$ cat config.mk
export PLATFORM = ihp-sg13g2
export DESIGN_NAME = ark_keysched
export DESIGN_NICKNAME = d
export VERILOG_FILES = /design/src/rtl/saes_pkg.sv /design/src/rtl/sub_nib.sv /design/src/rtl/ark_keysched.sv
export SDC_FILE = /design/constraint.sdc
export NUM_CORES = 1
export LEC_CHECK = 0
export BUFFER_PORTS_ARGS = -buffer_cell sg13g2_buf_2
export CAP_MARGIN = 5
export CORE_MARGIN = 20
export CORE_UTILIZATION = 58
export CTS_CLUSTER_DIAMETER = 150
export DETAILED_ROUTE_END_ITERATION = 12
export PLACE_DENSITY = 0.82
export SETUP_SLACK_MARGIN = 0.5
export SYNTH_ARGS = -nofsm -noshare
export SYNTH_HDL_FRONTEND = slang
export SYNTH_SLANG_ARGS = --single-unit
$ cat constraint.sdc
create_clock -name clk -period 1.7 [get_ports clk]
set_input_delay 0.085 -clock clk [delete_from_list [all_inputs] [get_ports clk]]
set_output_delay 0.085 -clock clk [all_outputs]
set_load 0.01 [all_outputs]
$ cat src/rtl/saes_pkg.sv
// Shared definitions for the simplified-AES key schedule: S-box, round
// constants and the expansion FSM state type.
package saes_pkg;

    localparam int KEY_W = 16;
    localparam int BYTE_W = KEY_W / 2;

    localparam logic [BYTE_W-1:0] RCON1 = 8'h80;
    localparam logic [BYTE_W-1:0] RCON2 = 8'h30;

    typedef enum logic [1:0] {
        ST_IDLE  = 2'd0,
        ST_EXP1  = 2'd1,
        ST_EXP2  = 2'd2,
        ST_READY = 2'd3
    } ks_state_e;

    function automatic logic [3:0] sbox4(input logic [3:0] n);
        logic [3:0] s;
        case (n)
            4'h0: s = 4'h9;
            4'h1: s = 4'h4;
            4'h2: s = 4'hA;
            4'h3: s = 4'hB;
            4'h4: s = 4'hD;
            4'h5: s = 4'h1;
            4'h6: s = 4'h8;
            4'h7: s = 4'h5;
            4'h8: s = 4'h6;
            4'h9: s = 4'h2;
            4'hA: s = 4'h0;
            4'hB: s = 4'h3;
            4'hC: s = 4'hC;
            4'hD: s = 4'hE;
            4'hE: s = 4'hF;
            default: s = 4'h7;
        endcase
        return s;
    endfunction

    function automatic logic [BYTE_W-1:0] rot_nib(input logic [BYTE_W-1:0] b);
        return {b[3:0], b[7:4]};
    endfunction

endpackage

$ cat src/rtl/sub_nib.sv
// Combinational 4-bit S-box lookup used by the key expansion datapath.
module sub_nib
    import saes_pkg::*;
(
    input  logic [3:0] nib_i,
    output logic [3:0] nib_o
);

    assign nib_o = sbox4(nib_i);

endmodule

$ cat src/rtl/ark_keysched.sv
// Key expansion (K0..K2 over three cycles) plus AddRoundKey stage with a
// one-entry registered output and ready/valid flow control.
module ark_keysched
    import saes_pkg::*;
(
    input  logic              clk,
    input  logic              rst_n,
    input  logic [KEY_W-1:0]  key_in,
    input  logic              key_load,
    input  logic [KEY_W-1:0]  state_in,
    input  logic [1:0]        in_round,
    input  logic              in_valid,
    output logic              in_ready,
    output logic [KEY_W-1:0]  out_data,
    output logic              out_err,
    output logic              out_valid,
    input  logic              out_ready,
    output logic              keys_valid
);

    ks_state_e         state_q, state_d;
    logic [KEY_W-1:0]  k0_q, k0_d;
    logic [KEY_W-1:0]  k1_q, k1_d;
    logic [KEY_W-1:0]  k2_q, k2_d;

    logic [BYTE_W-1:0] exp_src;
    logic [BYTE_W-1:0] exp_base;
    logic [BYTE_W-1:0] exp_rcon;
    logic [BYTE_W-1:0] exp_rot;
    logic [BYTE_W-1:0] exp_sub;
    logic [BYTE_W-1:0] w_even;
    logic [BYTE_W-1:0] w_odd;

    logic [KEY_W-1:0]  out_data_q, out_data_d;
    logic              out_err_q, out_err_d;
    logic              out_valid_q, out_valid_d;
    logic [KEY_W-1:0]  round_key;
    logic              xfer;

    // One shared g-function: EXP1 works on (w0, w1), EXP2 on (w2, w3).
    always_comb begin
        if (state_q == ST_EXP2) begin
            exp_src  = k1_q[BYTE_W-1:0];
            exp_base = k1_q[KEY_W-1:BYTE_W];
            exp_rcon = RCON2;
        end else begin
            exp_src  = k0_q[BYTE_W-1:0];
            exp_base = k0_q[KEY_W-1:BYTE_W];
            exp_rcon = RCON1;
        end
    end

    assign exp_rot = rot_nib(exp_src);

    sub_nib u_sub_hi (
        .nib_i (exp_rot[7:4]),
        .nib_o (exp_sub[7:4])
    );

    sub_nib u_sub_lo (
        .nib_i (exp_rot[3:0]),
        .nib_o (exp_sub[3:0])
    );

    assign w_even = exp_base ^ exp_rcon ^ exp_sub;
    assign w_odd  = w_even ^ exp_src;

    // A new key always restarts at EXP1; stale K1/K2 are hidden by keys_valid.
    always_comb begin
        state_d = state_q;
        k0_d    = k0_q;
        k1_d    = k1_q;
        k2_d    = k2_q;
        if (key_load) begin
            state_d = ST_EXP1;
            k0_d    = key_in;
        end else begin
            case (state_q)
                ST_EXP1: begin
                    k1_d    = {w_even, w_odd};
                    state_d = ST_EXP2;
                end
                ST_EXP2: begin
                    k2_d    = {w_even, w_odd};
                    state_d = ST_READY;
                end
                default: ;
            endcase
        end
    end

    always_ff @(posedge clk) begin
        if (!rst_n) begin
            state_q <= ST_IDLE;
            k0_q    <= '0;
            k1_q    <= '0;
            k2_q    <= '0;
        end else begin
            state_q <= state_d;
            k0_q    <= k0_d;
            k1_q    <= k1_d;
            k2_q    <= k2_d;
        end
    end

    assign keys_valid = (state_q == ST_READY);
    assign in_ready   = keys_valid && (!out_valid_q || out_ready);
    assign xfer       = in_valid && in_ready;

    always_comb begin
        case (in_round)
            2'd0:    round_key = k0_q;
            2'd1:    round_key = k1_q;
            2'd2:    round_key = k2_q;
            default: round_key = '0;
        endcase
    end

    // Output slot: load on transfer, drain on handshake, otherwise hold.
    always_comb begin
        out_data_d  = out_data_q;
        out_err_d   = out_err_q;
        out_valid_d = out_valid_q;
        if (xfer) begin
            out_data_d  = state_in ^ round_key;
            out_err_d   = (in_round == 2'd3);
            out_valid_d = 1'b1;
        end else if (out_ready) begin
            out_valid_d = 1'b0;
        end
    end

    always_ff @(posedge clk) begin
        if (!rst_n) begin
            out_data_q  <= '0;
            out_err_q   <= 1'b0;
            out_valid_q <= 1'b0;
        end else begin
            out_data_q  <= out_data_d;
            out_err_q   <= out_err_d;
            out_valid_q <= out_valid_d;
        end
    end

    assign out_data  = out_data_q;
    assign out_err   = out_err_q;
    assign out_valid = out_valid_q;

endmodule

# Yosys cells after proc, flatten, opt, wreduce, memory -nomap -nowiden
# Memories as Yosys holds them, arrays and structs flattened.
# Cells that the tools add are included.
[totals]
in_bits = 39
n_memories = 2
output_inout_bits = 20
regBits = 68
mem_bits_ro = 128
elab_cells = 41
[memory_table]
columns = ["memory", "depth", "word_bits", "read_ports", "rd_clocked_by_memory_dff", "write_ports", "line_no", "rtl"]
rows = [
  ["(name not given)", 16, 4, 1, 0, 0, "saes_pkg.sv:20", "case (n)"],
  ["(name not given)", 16, 4, 1, 0, 0, "saes_pkg.sv:20", ""],
]
[classes]
n_mux = 8
n_bitwise = 6
eq_ne = 6
n_reduce_logical = 11
[ops]
columns = ["cell", "n"]
rows = [
  ["16-bit case mux with 3 select lines", 1],
  ["8-bit two-way mux", 3],
  ["8-bit XOR", 3],
  ["16-bit XOR", 1],
  ["2-bit equality test, second input constant", 4],
  ["2-bit by 1-bit equality test with 1-bit output, second input constant", 2],
  ["2-bit case mux with 2 select lines", 1],
  ["2-bit AND reduction", 2],
  ["2-bit nonzero test", 2],
  ["1-bit two-way mux", 3],
  ["3-bit nonzero test", 1],
  ["1-bit logical AND", 2],
  ["2-bit logical NOT", 1],
  ["1-bit NOT", 2],
  ["2-bit OR reduction", 1],
  ["1-bit logical NOT", 1],
  ["1-bit logical OR", 1],
]

# Longest topological paths before layout
# Gate-level depths: netlist of the first run.
[logic_depth]
word_depth = 5
depth_mapped = 9
depth_no_buf = 7

# Hierarchy
# A second synthesis of the first run with hierarchy kept.
[hier_totals]
cells_unflattened = 476
hier_area_um2 = 7503.8
[by_module_without_submodules]
columns = ["mod", "area_each_um2", "cells_each", "instances", "seq_area_each_um2"]
rows = [
  ["ark_keysched", 7104.6, 438, 1, 3331.2],
  ["sub_nib", 199.6, 19, 2, 0.0],
]

# Worst setup path before layout of the first run
# OpenSTA, ideal clock, no wires.
[synth_path]
path_type = "register -> register"
start = "register state_q[0]"
end = "register k1_q[2]"
setup_ps = 118
path_slack_ps = 332
path_buffers = 2
path_stages_with_launch = 10
required_ps = 1582
arrival_time_ps = 1250
period_less_slack_ps = 1368
path_cell_list = "dfrbpq_1 -> nand2b_2 -> buf_8 -> buf_16 -> mux2_2 -> a221oi_1 -> mux2_1 -> xnor2_1 -> mux2_1 -> nand2_1"
[synth_via]
elab_chain_cells = 5
word_cells_on_any_way = 9
cone_classes = "eq/ne (2); mux (2); bitwise (3); reduce/logical (1); memory (1)"
[synth_lines]
columns = ["element", "line_no", "rtl"]
rows = [
  ["start, declared", "ark_keysched.sv:21", "ks_state_e state_q, state_d;"],
  ["start signal, assigned", "ark_keysched.sv:99", "state_q <= state_d;"],
  ["2-bit equality test", "ark_keysched.sv:42", "if (state_q == ST_EXP2) begin"],
  ["8-bit two-way mux", "ark_keysched.sv:42", ""],
  ["memory read 16 x 4 bit or 8-bit XOR (tied branches)", "--", ""],
  ["8-bit XOR", "ark_keysched.sv:65", "assign w_even = exp_base ^ exp_rcon ^ exp_sub;"],
  ["8-bit XOR", "ark_keysched.sv:66", "assign w_odd = w_even ^ exp_src;"],
  ["end signal, assigned", "ark_keysched.sv:101", "k1_q <= k1_d;"],
  ["end, declared", "ark_keysched.sv:23", "logic [KEY_W-1:0] k1_q, k1_d;"],
]
# Several ways; a longest one is shown, not always the timed one.
# A chain may end at the register's enable or synchronous reset.

# Worst setup path in the final report of the first run
[layout_path]
start = "register state_q[0]"
end = "register k1_q[6]"
# The elaborated chain is that of the path after synthesis.

==> impl_summary.md, run 1 <==
Clock network
The TritonCTS clock tree is built. The count of H-tree levels built during CTS is 4. No sink is reached through more buffers than the 2 on the longest clock path. The clock latency reported for the late side of the worst-skew pair is 340 ps.

The CTS sink count is 68. The clock transition at the registers of the reported paths is 30 ps. TritonCTS created 17 clock buffers. The cell at the root of the clock tree is sg13g2_buf_4.

Logic synthesis
The gate count of the mapped netlist is 471. Of all cell types, the one taking the most synthesized area is sg13g2_dfrbpq_1. Of the total synthesized cell area, the portion taken by AND, OR, NAND and NOR gates is 0.197. Of the post-synthesis cell area, the dominant cell type holds 0.445.

Summing every instance area after synthesis gives 7490 µm². The synthesis-stage register bit count is 68. By count the netlist is led by sg13g2_dfrbpq_1, sg13g2_a21oi_1, sg13g2_nor2_1, sg13g2_nand2_1, sg13g2_buf_1. The most used flip-flop cell after synthesis is sg13g2_dfrbpq_1. A synthesized cell averages 15.9 µm². The sequential share of the synthesized area is 0.445. Counting distinct cell types in the post-synthesis netlist gives 32.

The dominant combinational cell family by area after synthesis is simple AND/OR/NAND/NOR gates. The most used standard cell by instance count after synthesis is sg13g2_dfrbpq_1. The fraction of the mapped netlist area in compound gates is 0.130.

Measured against the total synthesized area, the mux share comes to 0.0901. The post-synthesis xor/xnor area fraction is 0.0717. Ranked by total cell area, the synthesized netlist is headed by sg13g2_dfrbpq_1, sg13g2_a21oi_1, sg13g2_mux2_1, sg13g2_nor2_1, sg13g2_xor2_1. The count of warnings emitted by yosys is 1.

Worst setup path
The setup path with the least slack is of type reg2reg. STA puts the critical path data arrival time at 1700 ps. The reg-to-reg setup timing slack is 210 ps. The end of the worst register-to-register path is k1_q[6]. At the worst endpoint, the required time is 1910 ps. The type of origin of the critical path is a flop. Counting cells, the worst reg-to-reg path comes to 10. The beginning of the worst register-to-register path is state_q[0]. STA classifies the critical path endpoint as a flop.

Of all nets on the critical path, the largest fanout is 7.

STA
The setup slack of the critical path after layout is 207 ps. Setup repair after global routing could not meet its margin everywhere. The setup TNS after final layout is 0 ps. The final count of negative-setup-slack endpoints is 0. The total count of max-transition violations in the final report is 0. In the finished design, the share of the clock period the worst path needs comes to 0.878. For the pin with the worst max-slew slack, the measured transition is 250 ps.

Static timing analysis puts the maximum clock frequency at 670 MHz. The clock arrives with 8.49 ps of skew. The max-fanout violation count came to 1. The worst pin sits at a relative slew slack of 0.900. The clock period minus worst slack is 1490 ps. The final-report hold violation count is 0.

Detailed routing
The detailed-route wire length per cell is 24.1 µm. Summing over every cut layer, the via total after detailed routing is 3960. Once detail routing completed, the nets flagged for antenna violations numbered 0. The via density per instance is 5.81.

The iteration-0 DRC count of the detailed router is 363. The iteration count of the initial detailed-routing pass is 4. The number of design rule violations left after detail routing is 0. The final routed wirelength across all metal layers is 16.4 mm.

Global route
In the global route stage, overall resource usage came out at 0.0933. The number of antenna violations at the first check in global routing is 0. Entering global routing, the biggest net connects 17 pins. For this run the aggregate overflow at the end of global routing stands at 0. The first global-routing pass estimated 25.0 mm of wire. The number of global-route vias before repair is 3739.

Place
The area of placed instances is 8400 µm². At the end of routability-driven placement, the weighted congestion stood at 0.503. The final HPWL from detailed placement is 12.1 mm. The total of buffers placed on input and output ports is 58.

The post-placement setup slack is 84.3 ps.

Worst hold path
Along the worst hold path, the cell count comes to 5. The worst min-delay path endpoint is out_data[7]. In this run the most critical hold path is launched from state_in[7]. The path class of the tightest hold or removal check is in2reg.

Finish
The final standard cell area without fillers is 9570 µm². The area of the multi-input gates is 3740 µm². The storage element area is 3330 µm². The number of fill cells is 503. The antenna diode count is 0.

In the final design database the tool counted 710 nets. The share of layout cells above drive strength 1 is 0.194. The area growth from synthesis to layout is 27.8%.

Power and ir drop
IR analysis of the VDD net gives a maximum drop of 7.24 mV. For this design the ratio of total power to cell area is 410 nW/µm². The analysis attributes to cell leakage a power of 248 nW.

Outcome
The run finished, with violations left. The checks that failed: max-fanout violations.

Die
After floorplanning, the core was sized to cover 12400 µm². The floorplan die height is 154 µm. The number of top-level pins is 59. The floorplan step set the die width to 154 µm.

For this configuration, the core starts out at a cell density of 0.603. Row generation in the floorplan step produced 29 rows. The full die area is 23600 µm².

The well-tap cell count is 0.

Flow run
The reported max-cap violation count is 0.
[power breakdown]
group | switching, W | internal [W]
clock network | 0.000473 | 0.000730
logic | 0.000231 | 0.000222
registers | 0.0000415 | 0.00223
[metal layers]
metal,up-vias,track usage,wire length (µm)
Metal1,1997,-,-
Metal4,6,0.00388,1170
Metal5,-,0,38
Metal3,177,0.129,6470
Metal2,1780,0.257,8760
[per-stage QoR]
step / util / total power [W] / instances / hold slack, ps
final: 0.771 / 0.00393 / 681 / 28.8
after global routing: 0.771 / 0.00405 / 681 / 24.9
after CTS: 0.759 / 0.00392 / 672 / 12.4
after detailed placement: 0.676 / 0.00265 / 601 / 264
after global placement: 0.676 / 0.00264 / 601 / 261
after floorplan: - / 0.00256 / 538 / 191
[worst max-delay path: stages (launching register included)]
cell and delay (ps):
sg13g2_dfrbpq_2 180, sg13g2_nand2b_2 200, sg13g2_buf_8 130, sg13g2_buf_4 80, sg13g2_mux2_2 150, sg13g2_xnor2_1 100, sg13g2_a22oi_1 110, sg13g2_xor2_1 150
sg13g2_buf_2 110, sg13g2_nand4_1 100, sg13g2_nand3_1 60
[how the worst max path moves through the flow]
stage                          start       end  slack, ps  cells past startpoint
after global placement    state_q[0]   k1_q[5]        180                      8
after global routing      state_q[0]  k1_q[15]        140                     11
final                     state_q[0]   k1_q[6]        210                     10
after floorplan           state_q[0]   k1_q[2]        350                      9
after detailed placement  state_q[0]   k1_q[6]         80                      8
after CTS                 state_q[0]   k1_q[5]        260                      8
[cell type report]
cell class                      count  area share
Inverter                           10     0.00588
Clock inverter                     12     0.00682
Timing Repair Buffer              154       0.155
Clock buffer                       17      0.0409
Tie cell                           68      0.0516
Sequential cell                    68       0.348
Multi-Input combinational cell    352       0.391
[sequential cells by signal, indices dropped and copies added (netlist names)]
signal     cells
k0_q          16
k1_q          16
k2_q          16
out_data      16
state_q        2
out_err        1
out_valid      1
[what timing repair did]
action | 4_1_cts | 5_1_grt
hold buffers | 18 | 0
cloned | 0 | 0
setup buffers | 24 | 9
pin swaps | 19 | 11
setup endpoints to repair | 41 | 41
hold endpoints to repair | 19 | 0
resized for setup | 26 | 15
[cell families (layout without fill, tap and decap cells)]
family | count (synthesis) | after routing
AOI/OAI and AO/OA | 103 | 103
xor gates and xnor gates | 37 | 37
buffers and inverters | 50 | 193
DFF | 68 | 68
muxes | 36 | 36
other | 1 | 68
and+or+nand+nor | 176 | 176
[placed cells by master (no fill, tap or decap)]
cell                   n
sg13g2_a21o_1          1
sg13g2_a21oi_1        54
sg13g2_a21oi_2         7
sg13g2_a221oi_1        1
sg13g2_a22oi_1        18
sg13g2_and2_1          5
sg13g2_and2_2          1
sg13g2_buf_1          58
sg13g2_buf_2          71
sg13g2_buf_4           5
sg13g2_buf_8          19
sg13g2_dfrbpq_1       66
sg13g2_dfrbpq_2        2
sg13g2_dlygate4sd3_1  18
sg13g2_inv_1          21
sg13g2_inv_2           1
sg13g2_mux2_1         23
sg13g2_mux2_2         13
sg13g2_nand2_1        39
sg13g2_nand2_2         4
sg13g2_nand2b_1       21
sg13g2_nand2b_2        1
sg13g2_nand3_1        25
sg13g2_nand3b_1        7
sg13g2_nand4_1         3
sg13g2_nor2_1         46
sg13g2_nor2_2          7
sg13g2_nor2b_1         5
sg13g2_nor3_1          5
sg13g2_o21ai_1        22
sg13g2_or2_1           4
sg13g2_or3_1           2
sg13g2_or3_2           1
sg13g2_tiehi          68
sg13g2_xnor2_1        15
sg13g2_xor2_1         22
(Power assumes the default switching activity.)
==> run 2: changes to the inputs <==
--- a/config.mk
+++ b/config.mk
@@ -8,10 +8,11 @@
 export BUFFER_PORTS_ARGS = -buffer_cell sg13g2_buf_2
 export CAP_MARGIN = 5
 export CORE_MARGIN = 20
-export CORE_UTILIZATION = 58
+export CORE_UTILIZATION = 45
 export CTS_CLUSTER_DIAMETER = 150
 export DETAILED_ROUTE_END_ITERATION = 12
-export PLACE_DENSITY = 0.82
+export GPL_TIMING_DRIVEN = 0
+export PLACE_DENSITY = 0.76
 export SETUP_SLACK_MARGIN = 0.5
 export SYNTH_ARGS = -nofsm -noshare
 export SYNTH_HDL_FRONTEND = slang
==> run 2 against run 1 <==
  * The flow still finishes with violations (max-fanout violations)
  * Maximum frequency down 5.9%
  * Count of clock-buffer cells in the layout unchanged
  * Core utilization down 14 points
  * Critical path type unchanged
==> impl_summary.md, run 2 (synthesis results as in run 1) <==
Detailed routing
In the routed design, unresolved DRC markers number 0. The antenna violation net count after detailed routing is 0. For this block, the via count after detailed routing is 4266. The final routed wirelength across all metal layers is 19.0 mm. The detailed-route wire length per cell is 26.8 µm. The iteration count of the initial detailed-routing pass is 4. The iteration-0 DRC count of the detailed router is 311. The via density per instance is 6.02.

Flow run
Max-cap violations in this run came to 0.

Die
59 I/O pins were placed. The floorplan row count is 33. The die is 169 µm tall. The starting density of the core is 0.467.

The die width is 169 µm. The die covers 28600 µm². The flow inserted 0 tap cells. The total area inside the core boundary comes to 16000 µm².

Clock network
The root buffer cell chosen for the clock tree is sg13g2_buf_4. Clock tree synthesis inserted a total of 17 buffers. The TritonCTS clock tree is built.

After clock tree synthesis, the clock-pin slew on the worst setup and hold paths is 30 ps. For the worst-skew pair, the clock arrives at the later sink with an insertion delay of 340 ps. For this design, the sink count on the clock tree is 68. The worst-case clock buffer depth is 2. In this run the number of H-tree levels came out at 4.

Place
The congestion estimate from routability-driven global placement came to 0.506. The placed cell count is 624. Once detailed placement completed, the half-perimeter wirelength came to 13.9 mm. The total of buffers placed on input and output ports is 57.

Finish
In the final layout, the share of cells above drive strength 1 is 0.231. The final-stage net count is 738. The layout has 796 filler cells.

The area growth from synthesis to layout is 34.3%. The number of antenna diodes in the final layout is 0. The finished layout holds 709 standard cells, fillers aside. Leaving out fill and tap cells, the most frequent cell in the layout is sg13g2_buf_2. The library cells used most frequently in the layout, excluding fill and tap cells, are sg13g2_buf_2, sg13g2_tiehi, sg13g2_dfrbpq_1.

Outcome
The flow ran to the end, but the final reports show violations. The final reports fail on max-fanout violations.

Worst hold path
The worst min-delay path category is in2reg.

STA
The tightest slew margin relative to the limit is 0.867. For the finished layout, the period the worst path requires is 1590 ps. The final-report hold violation count is 0.

Of the available clock period, the critical path in the final layout requires 0.933. The pin slew with the least headroom to its limit is 334 ps. Setup violations remaining at the end of the flow were counted as 0.

Setup repair after global routing could not meet its margin everywhere. The total count of max-transition violations in the final report was 0. Static timing analysis puts the maximum clock frequency at 630 MHz. The setup TNS after final layout is 0 ps. The worst clock skew is 4.46 ps. The max-fanout violation count is 1.

Worst setup path
In this run the worst path has a maximum fanout of 8. The type of origin of the critical path is a flop. The signal on the critical path passes through nand2b_2 -> buf_8 -> buf_2 -> buf_8 -> buf_8 -> mux2_1 -> buf_2 -> a22oi_1 -> xor2_1 -> buf_2 -> nand4_1 -> nand3_1. The slowest stage of the critical path is the sg13g2_dfrbpq_2 cell. The worst setup path is of the reg2reg kind. The critical path arrival is 1800 ps.

The worst setup path is captured at a flop. For the worst setup path, the data required time is 1910 ps. The delay of the slowest cell on the worst path is 190 ps.

Global route
The first global-routing pass estimated 28.6 mm of wire. For this run, the total global-route usage over all layers was measured as 0.0892. Entering global routing, the biggest net connects 17 pins. The number of global-route vias before repair came to 4132. After global routing the overflow that remains totals 0. The number of antenna violations at the first check in global routing is 0.

Power and ir drop
Overall power consumption after layout is estimated at 0.00401 W. For this design the ratio of total power to cell area is 398 nW/µm². The worst-case IR drop observed on VDD is 5.16 mV.

Summed over all cells, the static leakage comes to 447 nW.
[run 2: repair_timing]
action                                  in CTS  in global routing
pin swaps                                   25                 26
hold endpoints to repair                    17                  0
setup buffers                               30                  9
gates resized for setup                     36                 36
hold buffers                                17                  0
endpoints found under the setup margin      48                 48
[run 2: path summary, 6_finish.rpt]
kind / start / endpoint / slack [ps] / cells past startpoint
hold reg to reg: k2_q[1] / k2_q[1] / 290 / 2
hold / removal: state_in[9] / out_data[9] / 20 / 5
setup / recovery: state_q[0] / k1_q[6] / 110 / 12
setup reg to reg: state_q[0] / k1_q[6] / 110 / 12
[run 2: report_power, final]
part / switching, W / internal, W
sequential: 0.0000281 / 0.00223
combinational: 0.000273 / 0.000260
clock: 0.000484 / 0.000730
[run 2: layout make-up]
type	instances	area, µm²	share of cell area
Inverter	10	56.2	0.00559
Timing Repair Buffer	142	1480	0.147
Multi-Input combinational cell	352	3790	0.377
Clock buffer	17	392	0.0390
Tie cell	68	494	0.0491
Clock inverter	12	65.3	0.00649
Buffer	40	446	0.0444
Sequential cell	68	3330	0.331
[run 2: through the flow]
step	hold slack, ps	utilization	instance area, µm²	worst slack [ps]
2_1_floorplan	191	-	7980	349
3_3_place_gp	262	0.529	8500	111
3_5_place_dp	262	0.543	8710	-177
4_1_cts	15.6	0.613	9840	134
5_1_grt	13.7	0.627	10100	29.0
6_report	22.6	0.627	10100	114
[run 2: layer usage]
layer / part of all wire / up-vias / wire (µm) / global-route usage
Metal1: - / 2057 / - / -
Metal5: 0.0086 / - / 164 / 0.00223
Metal4: 0.078 / 17 / 1470 / 0.00546
Metal2: 0.50 / 1936 / 9460 / 0.230
Metal3: 0.42 / 256 / 7890 / 0.132
[run 2: critical path, delay by kind of cell, from the launching register on]
family	cells	cell delay, ps
AO/OA/AOI/OAI	1	110
XOR/XNOR	1	150
buffers and inverters	6	560
flip-flops	1	190
multiplexers	1	150
AND/OR/NAND/NOR	3	300
==> run 3: changes to the inputs <==
--- a/config.mk
+++ b/config.mk
@@ -12,7 +12,7 @@
 export CTS_CLUSTER_DIAMETER = 150
 export DETAILED_ROUTE_END_ITERATION = 12
 export GPL_TIMING_DRIVEN = 0
-export PLACE_DENSITY = 0.76
+export PLACE_DENSITY = 0.64
 export SETUP_SLACK_MARGIN = 0.5
 export SYNTH_ARGS = -nofsm -noshare
 export SYNTH_HDL_FRONTEND = slang
==> run 3 against run 2 <==
  * The run still ends with max-fanout violations unresolved
  * Clock power is essentially flat
  * Clock skew shrank 1.3 ps
  * Combinational power shrank 2%
  * Die area is the same
  * Critical path type unchanged
  * Sequential share of layout area shrank 0.39 points
  * Non-clock buffer count grew 2
  * Maximum frequency shrank 0.91%
  * Via count shrank 7.8%
  * Cell count grew 0.28%
  * Worst hold slack gained 2.9 ps
==> impl_summary.md, run 3 (synthesis results as in run 1) <==
Clock network
Clock-pin slew was measured on the worst setup and hold paths at 30 ps. The clock reaches the later pin of the worst-skew pair after 330 ps. TritonCTS created 17 clock buffers. The clock drives 68 sinks. TritonCTS built the clock tree. The clock passes through at most 2 buffers.

In this run the number of H-tree levels came out at 4. The cell sitting at the root of the clock tree is a sg13g2_buf_4.

Detailed routing
For this run, design rule violations remaining after detail routing come to 0. For this block, the via count after detailed routing is 3933. The antenna violation net count after detailed routing is 0.

The iteration count of the initial detailed-routing pass is 4. The final routed wirelength across all metal layers is 18.4 mm. Dividing the detail-routed via count by the number of cells gives 5.53. The detailed-route wire length per cell is 25.8 µm. For this block, the initial DRC count from the detailed router was 244.

STA
The total count of max-transition violations in the final report is 0. Static timing analysis puts the maximum clock frequency at 625 MHz. Setup violations remaining at the end of the flow were counted as 0. In the post-route analysis, the smallest setup slack over all paths is 99.4 ps. The tightest slew margin relative to the limit is 0.859.

The final-report hold violation count is 0. Clock skew on the completed layout was measured at 3.13 ps. Of the available clock period, the critical path in the final layout requires 0.942. The clock period minus worst slack is 1600 ps.

For the pin with the worst max-slew slack, the measured transition is 353 ps. The max-fanout violation count is 1. Setup repair after global routing could not meet its margin everywhere.

Die
The floorplan row count is 33. The number of top-level pins is 59. The floorplan step set the die height to 169 µm.

The flow inserted 0 tap cells. The die is 169 µm wide. The core footprint is 16000 µm². The starting density of the core is 0.467. The floorplan step defined a die boundary enclosing 28600 µm².

Place
The post-placement setup slack is -161 ps. The total of buffers placed on input and output ports is 57. The final HPWL from detailed placement is 13.5 mm. At the end of routability-driven placement, the weighted congestion stood at 0.494. The placed cell count is 624.

Outcome
The run finished, with violations left. The final reports fail on max-fanout violations.

Global route
The first-pass GRT wire length is 27.3 mm. The remaining global-route overflow is 0. The number of antenna violations at the first check in global routing is 0. The global-route usage over all layers is 0.0868. The maximum number of pins on one net before global-route repair is 17. The number of global-route vias before repair came to 3950.

Worst setup path
The kind of cell adding the most delay to the critical path is simple AND/OR/NAND/NOR gates. The critical path goes through nand2b_2 -> buf_8 -> buf_1 -> mux2_2 -> buf_8 -> buf_1 -> or3_2 -> nand3_1 -> xnor2_1 -> xnor2_1 -> a21oi_1. The critical path in this run is classified as reg2reg. The worst path buffer plus inverter count is 4. The capturing element type of the critical path is a flop. For this design, the slowest cell found on the critical path is sg13g2_dfrbpq_2.

The type of origin of the critical path is a flop. Of all nets on the critical path, the largest fanout is 5. The delay of the slowest cell on the worst path is 200 ps. Data arrives at the worst endpoint at 1800 ps. The required time at the worst-slack endpoint is 1900 ps.

Power and ir drop
For this design the ratio of total power to cell area is 392 nW/µm². The maximum ir drop on the vdd rail is 7.52 mV. In this run the static leakage power is 438 nW.

Finish
The number of fill cells is 819. The net count of the finished layout is 740. The number of antenna diodes in the final layout is 0. From synthesis to final layout, the design area changed by 35.9%. The non-filler instance count after layout is 711. The most common library cell in the layout ignoring fill and taps is sg13g2_buf_1. In the layout the commonest cells are sg13g2_buf_1, sg13g2_buf_2, sg13g2_tiehi.

The share of layout cells above drive strength 1 is 0.218.

Flow run
The reported max-cap violation count is 0.

Worst hold path
The worst min-delay path category is in2reg.
[run 3: layout make-up]
cell class / instances / area (µm²) / area share
repair buffers: 144 / 1560 / 0.153
inverters: 10 / 54.4 / 0.00535
plain buffers: 40 / 512 / 0.0503
flip-flops and latches: 68 / 3330 / 0.328
clock inverters: 12 / 65.3 / 0.00642
clock buffers: 17 / 392 / 0.0385
tie cells: 68 / 494 / 0.0485
multi-input cells: 352 / 3770 / 0.371
[run 3: path summary, 6_finish.rpt]
path | start | end | slack (ps) | cells past startpoint
worst min-delay path | state_in[1] | out_data[1] | 30 | 5
worst max-delay path | state_q[0] | k1_q[4] | 100 | 11
worst min register to register | k2_q[1] | k2_q[1] | 300 | 2
worst max register to register | state_q[0] | k1_q[4] | 100 | 11
[run 3: worst reg2reg max path: cells and delay by family, from the launching register on]
kind | cells | stage delay [ps]
flops | 1 | 200
simple gates | 3 | 340
xor+xnor | 2 | 330
compound gates | 1 | 90
buf+inv | 4 | 330
mux | 1 | 180
[run 3: power breakdown]
group	switching (W)	total [W]	internal, W
clock	0.000482	0.00121	0.000730
combinational	0.000264	0.000525	0.000260
sequential	0.0000280	0.00226	0.00223
[run 3: what timing repair did]
| action | in CTS | in global routing |
|---|---|---|
| cloned | 0 | 0 |
| hold buffers | 17 | 0 |
| pin swaps | 29 | 22 |
| gates resized for setup | 40 | 29 |
| setup endpoints to repair | 46 | 47 |
| setup buffers | 21 | 20 |
| hold endpoints to repair | 17 | 0 |
[run 3: per-stage QoR]
step                      hold slack [ps]   util  total power (W)  cell area [µm²]  TNS [ps]
after floorplan                       191      -          0.00256             7980         0
after global placement                260  0.529          0.00267             8500         0
after detailed placement              259  0.543          0.00269             8710     -1100
after CTS                            9.51  0.610          0.00397             9790         0
after global routing                 5.37  0.634          0.00413            10200         0
final                                25.5  0.634          0.00399            10200         0
[run 3: per-layer routing]
layer,global-route usage,part of all wire,up-vias,wire (µm)
Metal5,0,0,-,0
Metal4,0.00353,0.059,0,1090
Metal2,0.216,0.50,1744,9110
Metal1,-,-,2058,-
Metal3,0.137,0.44,131,8170
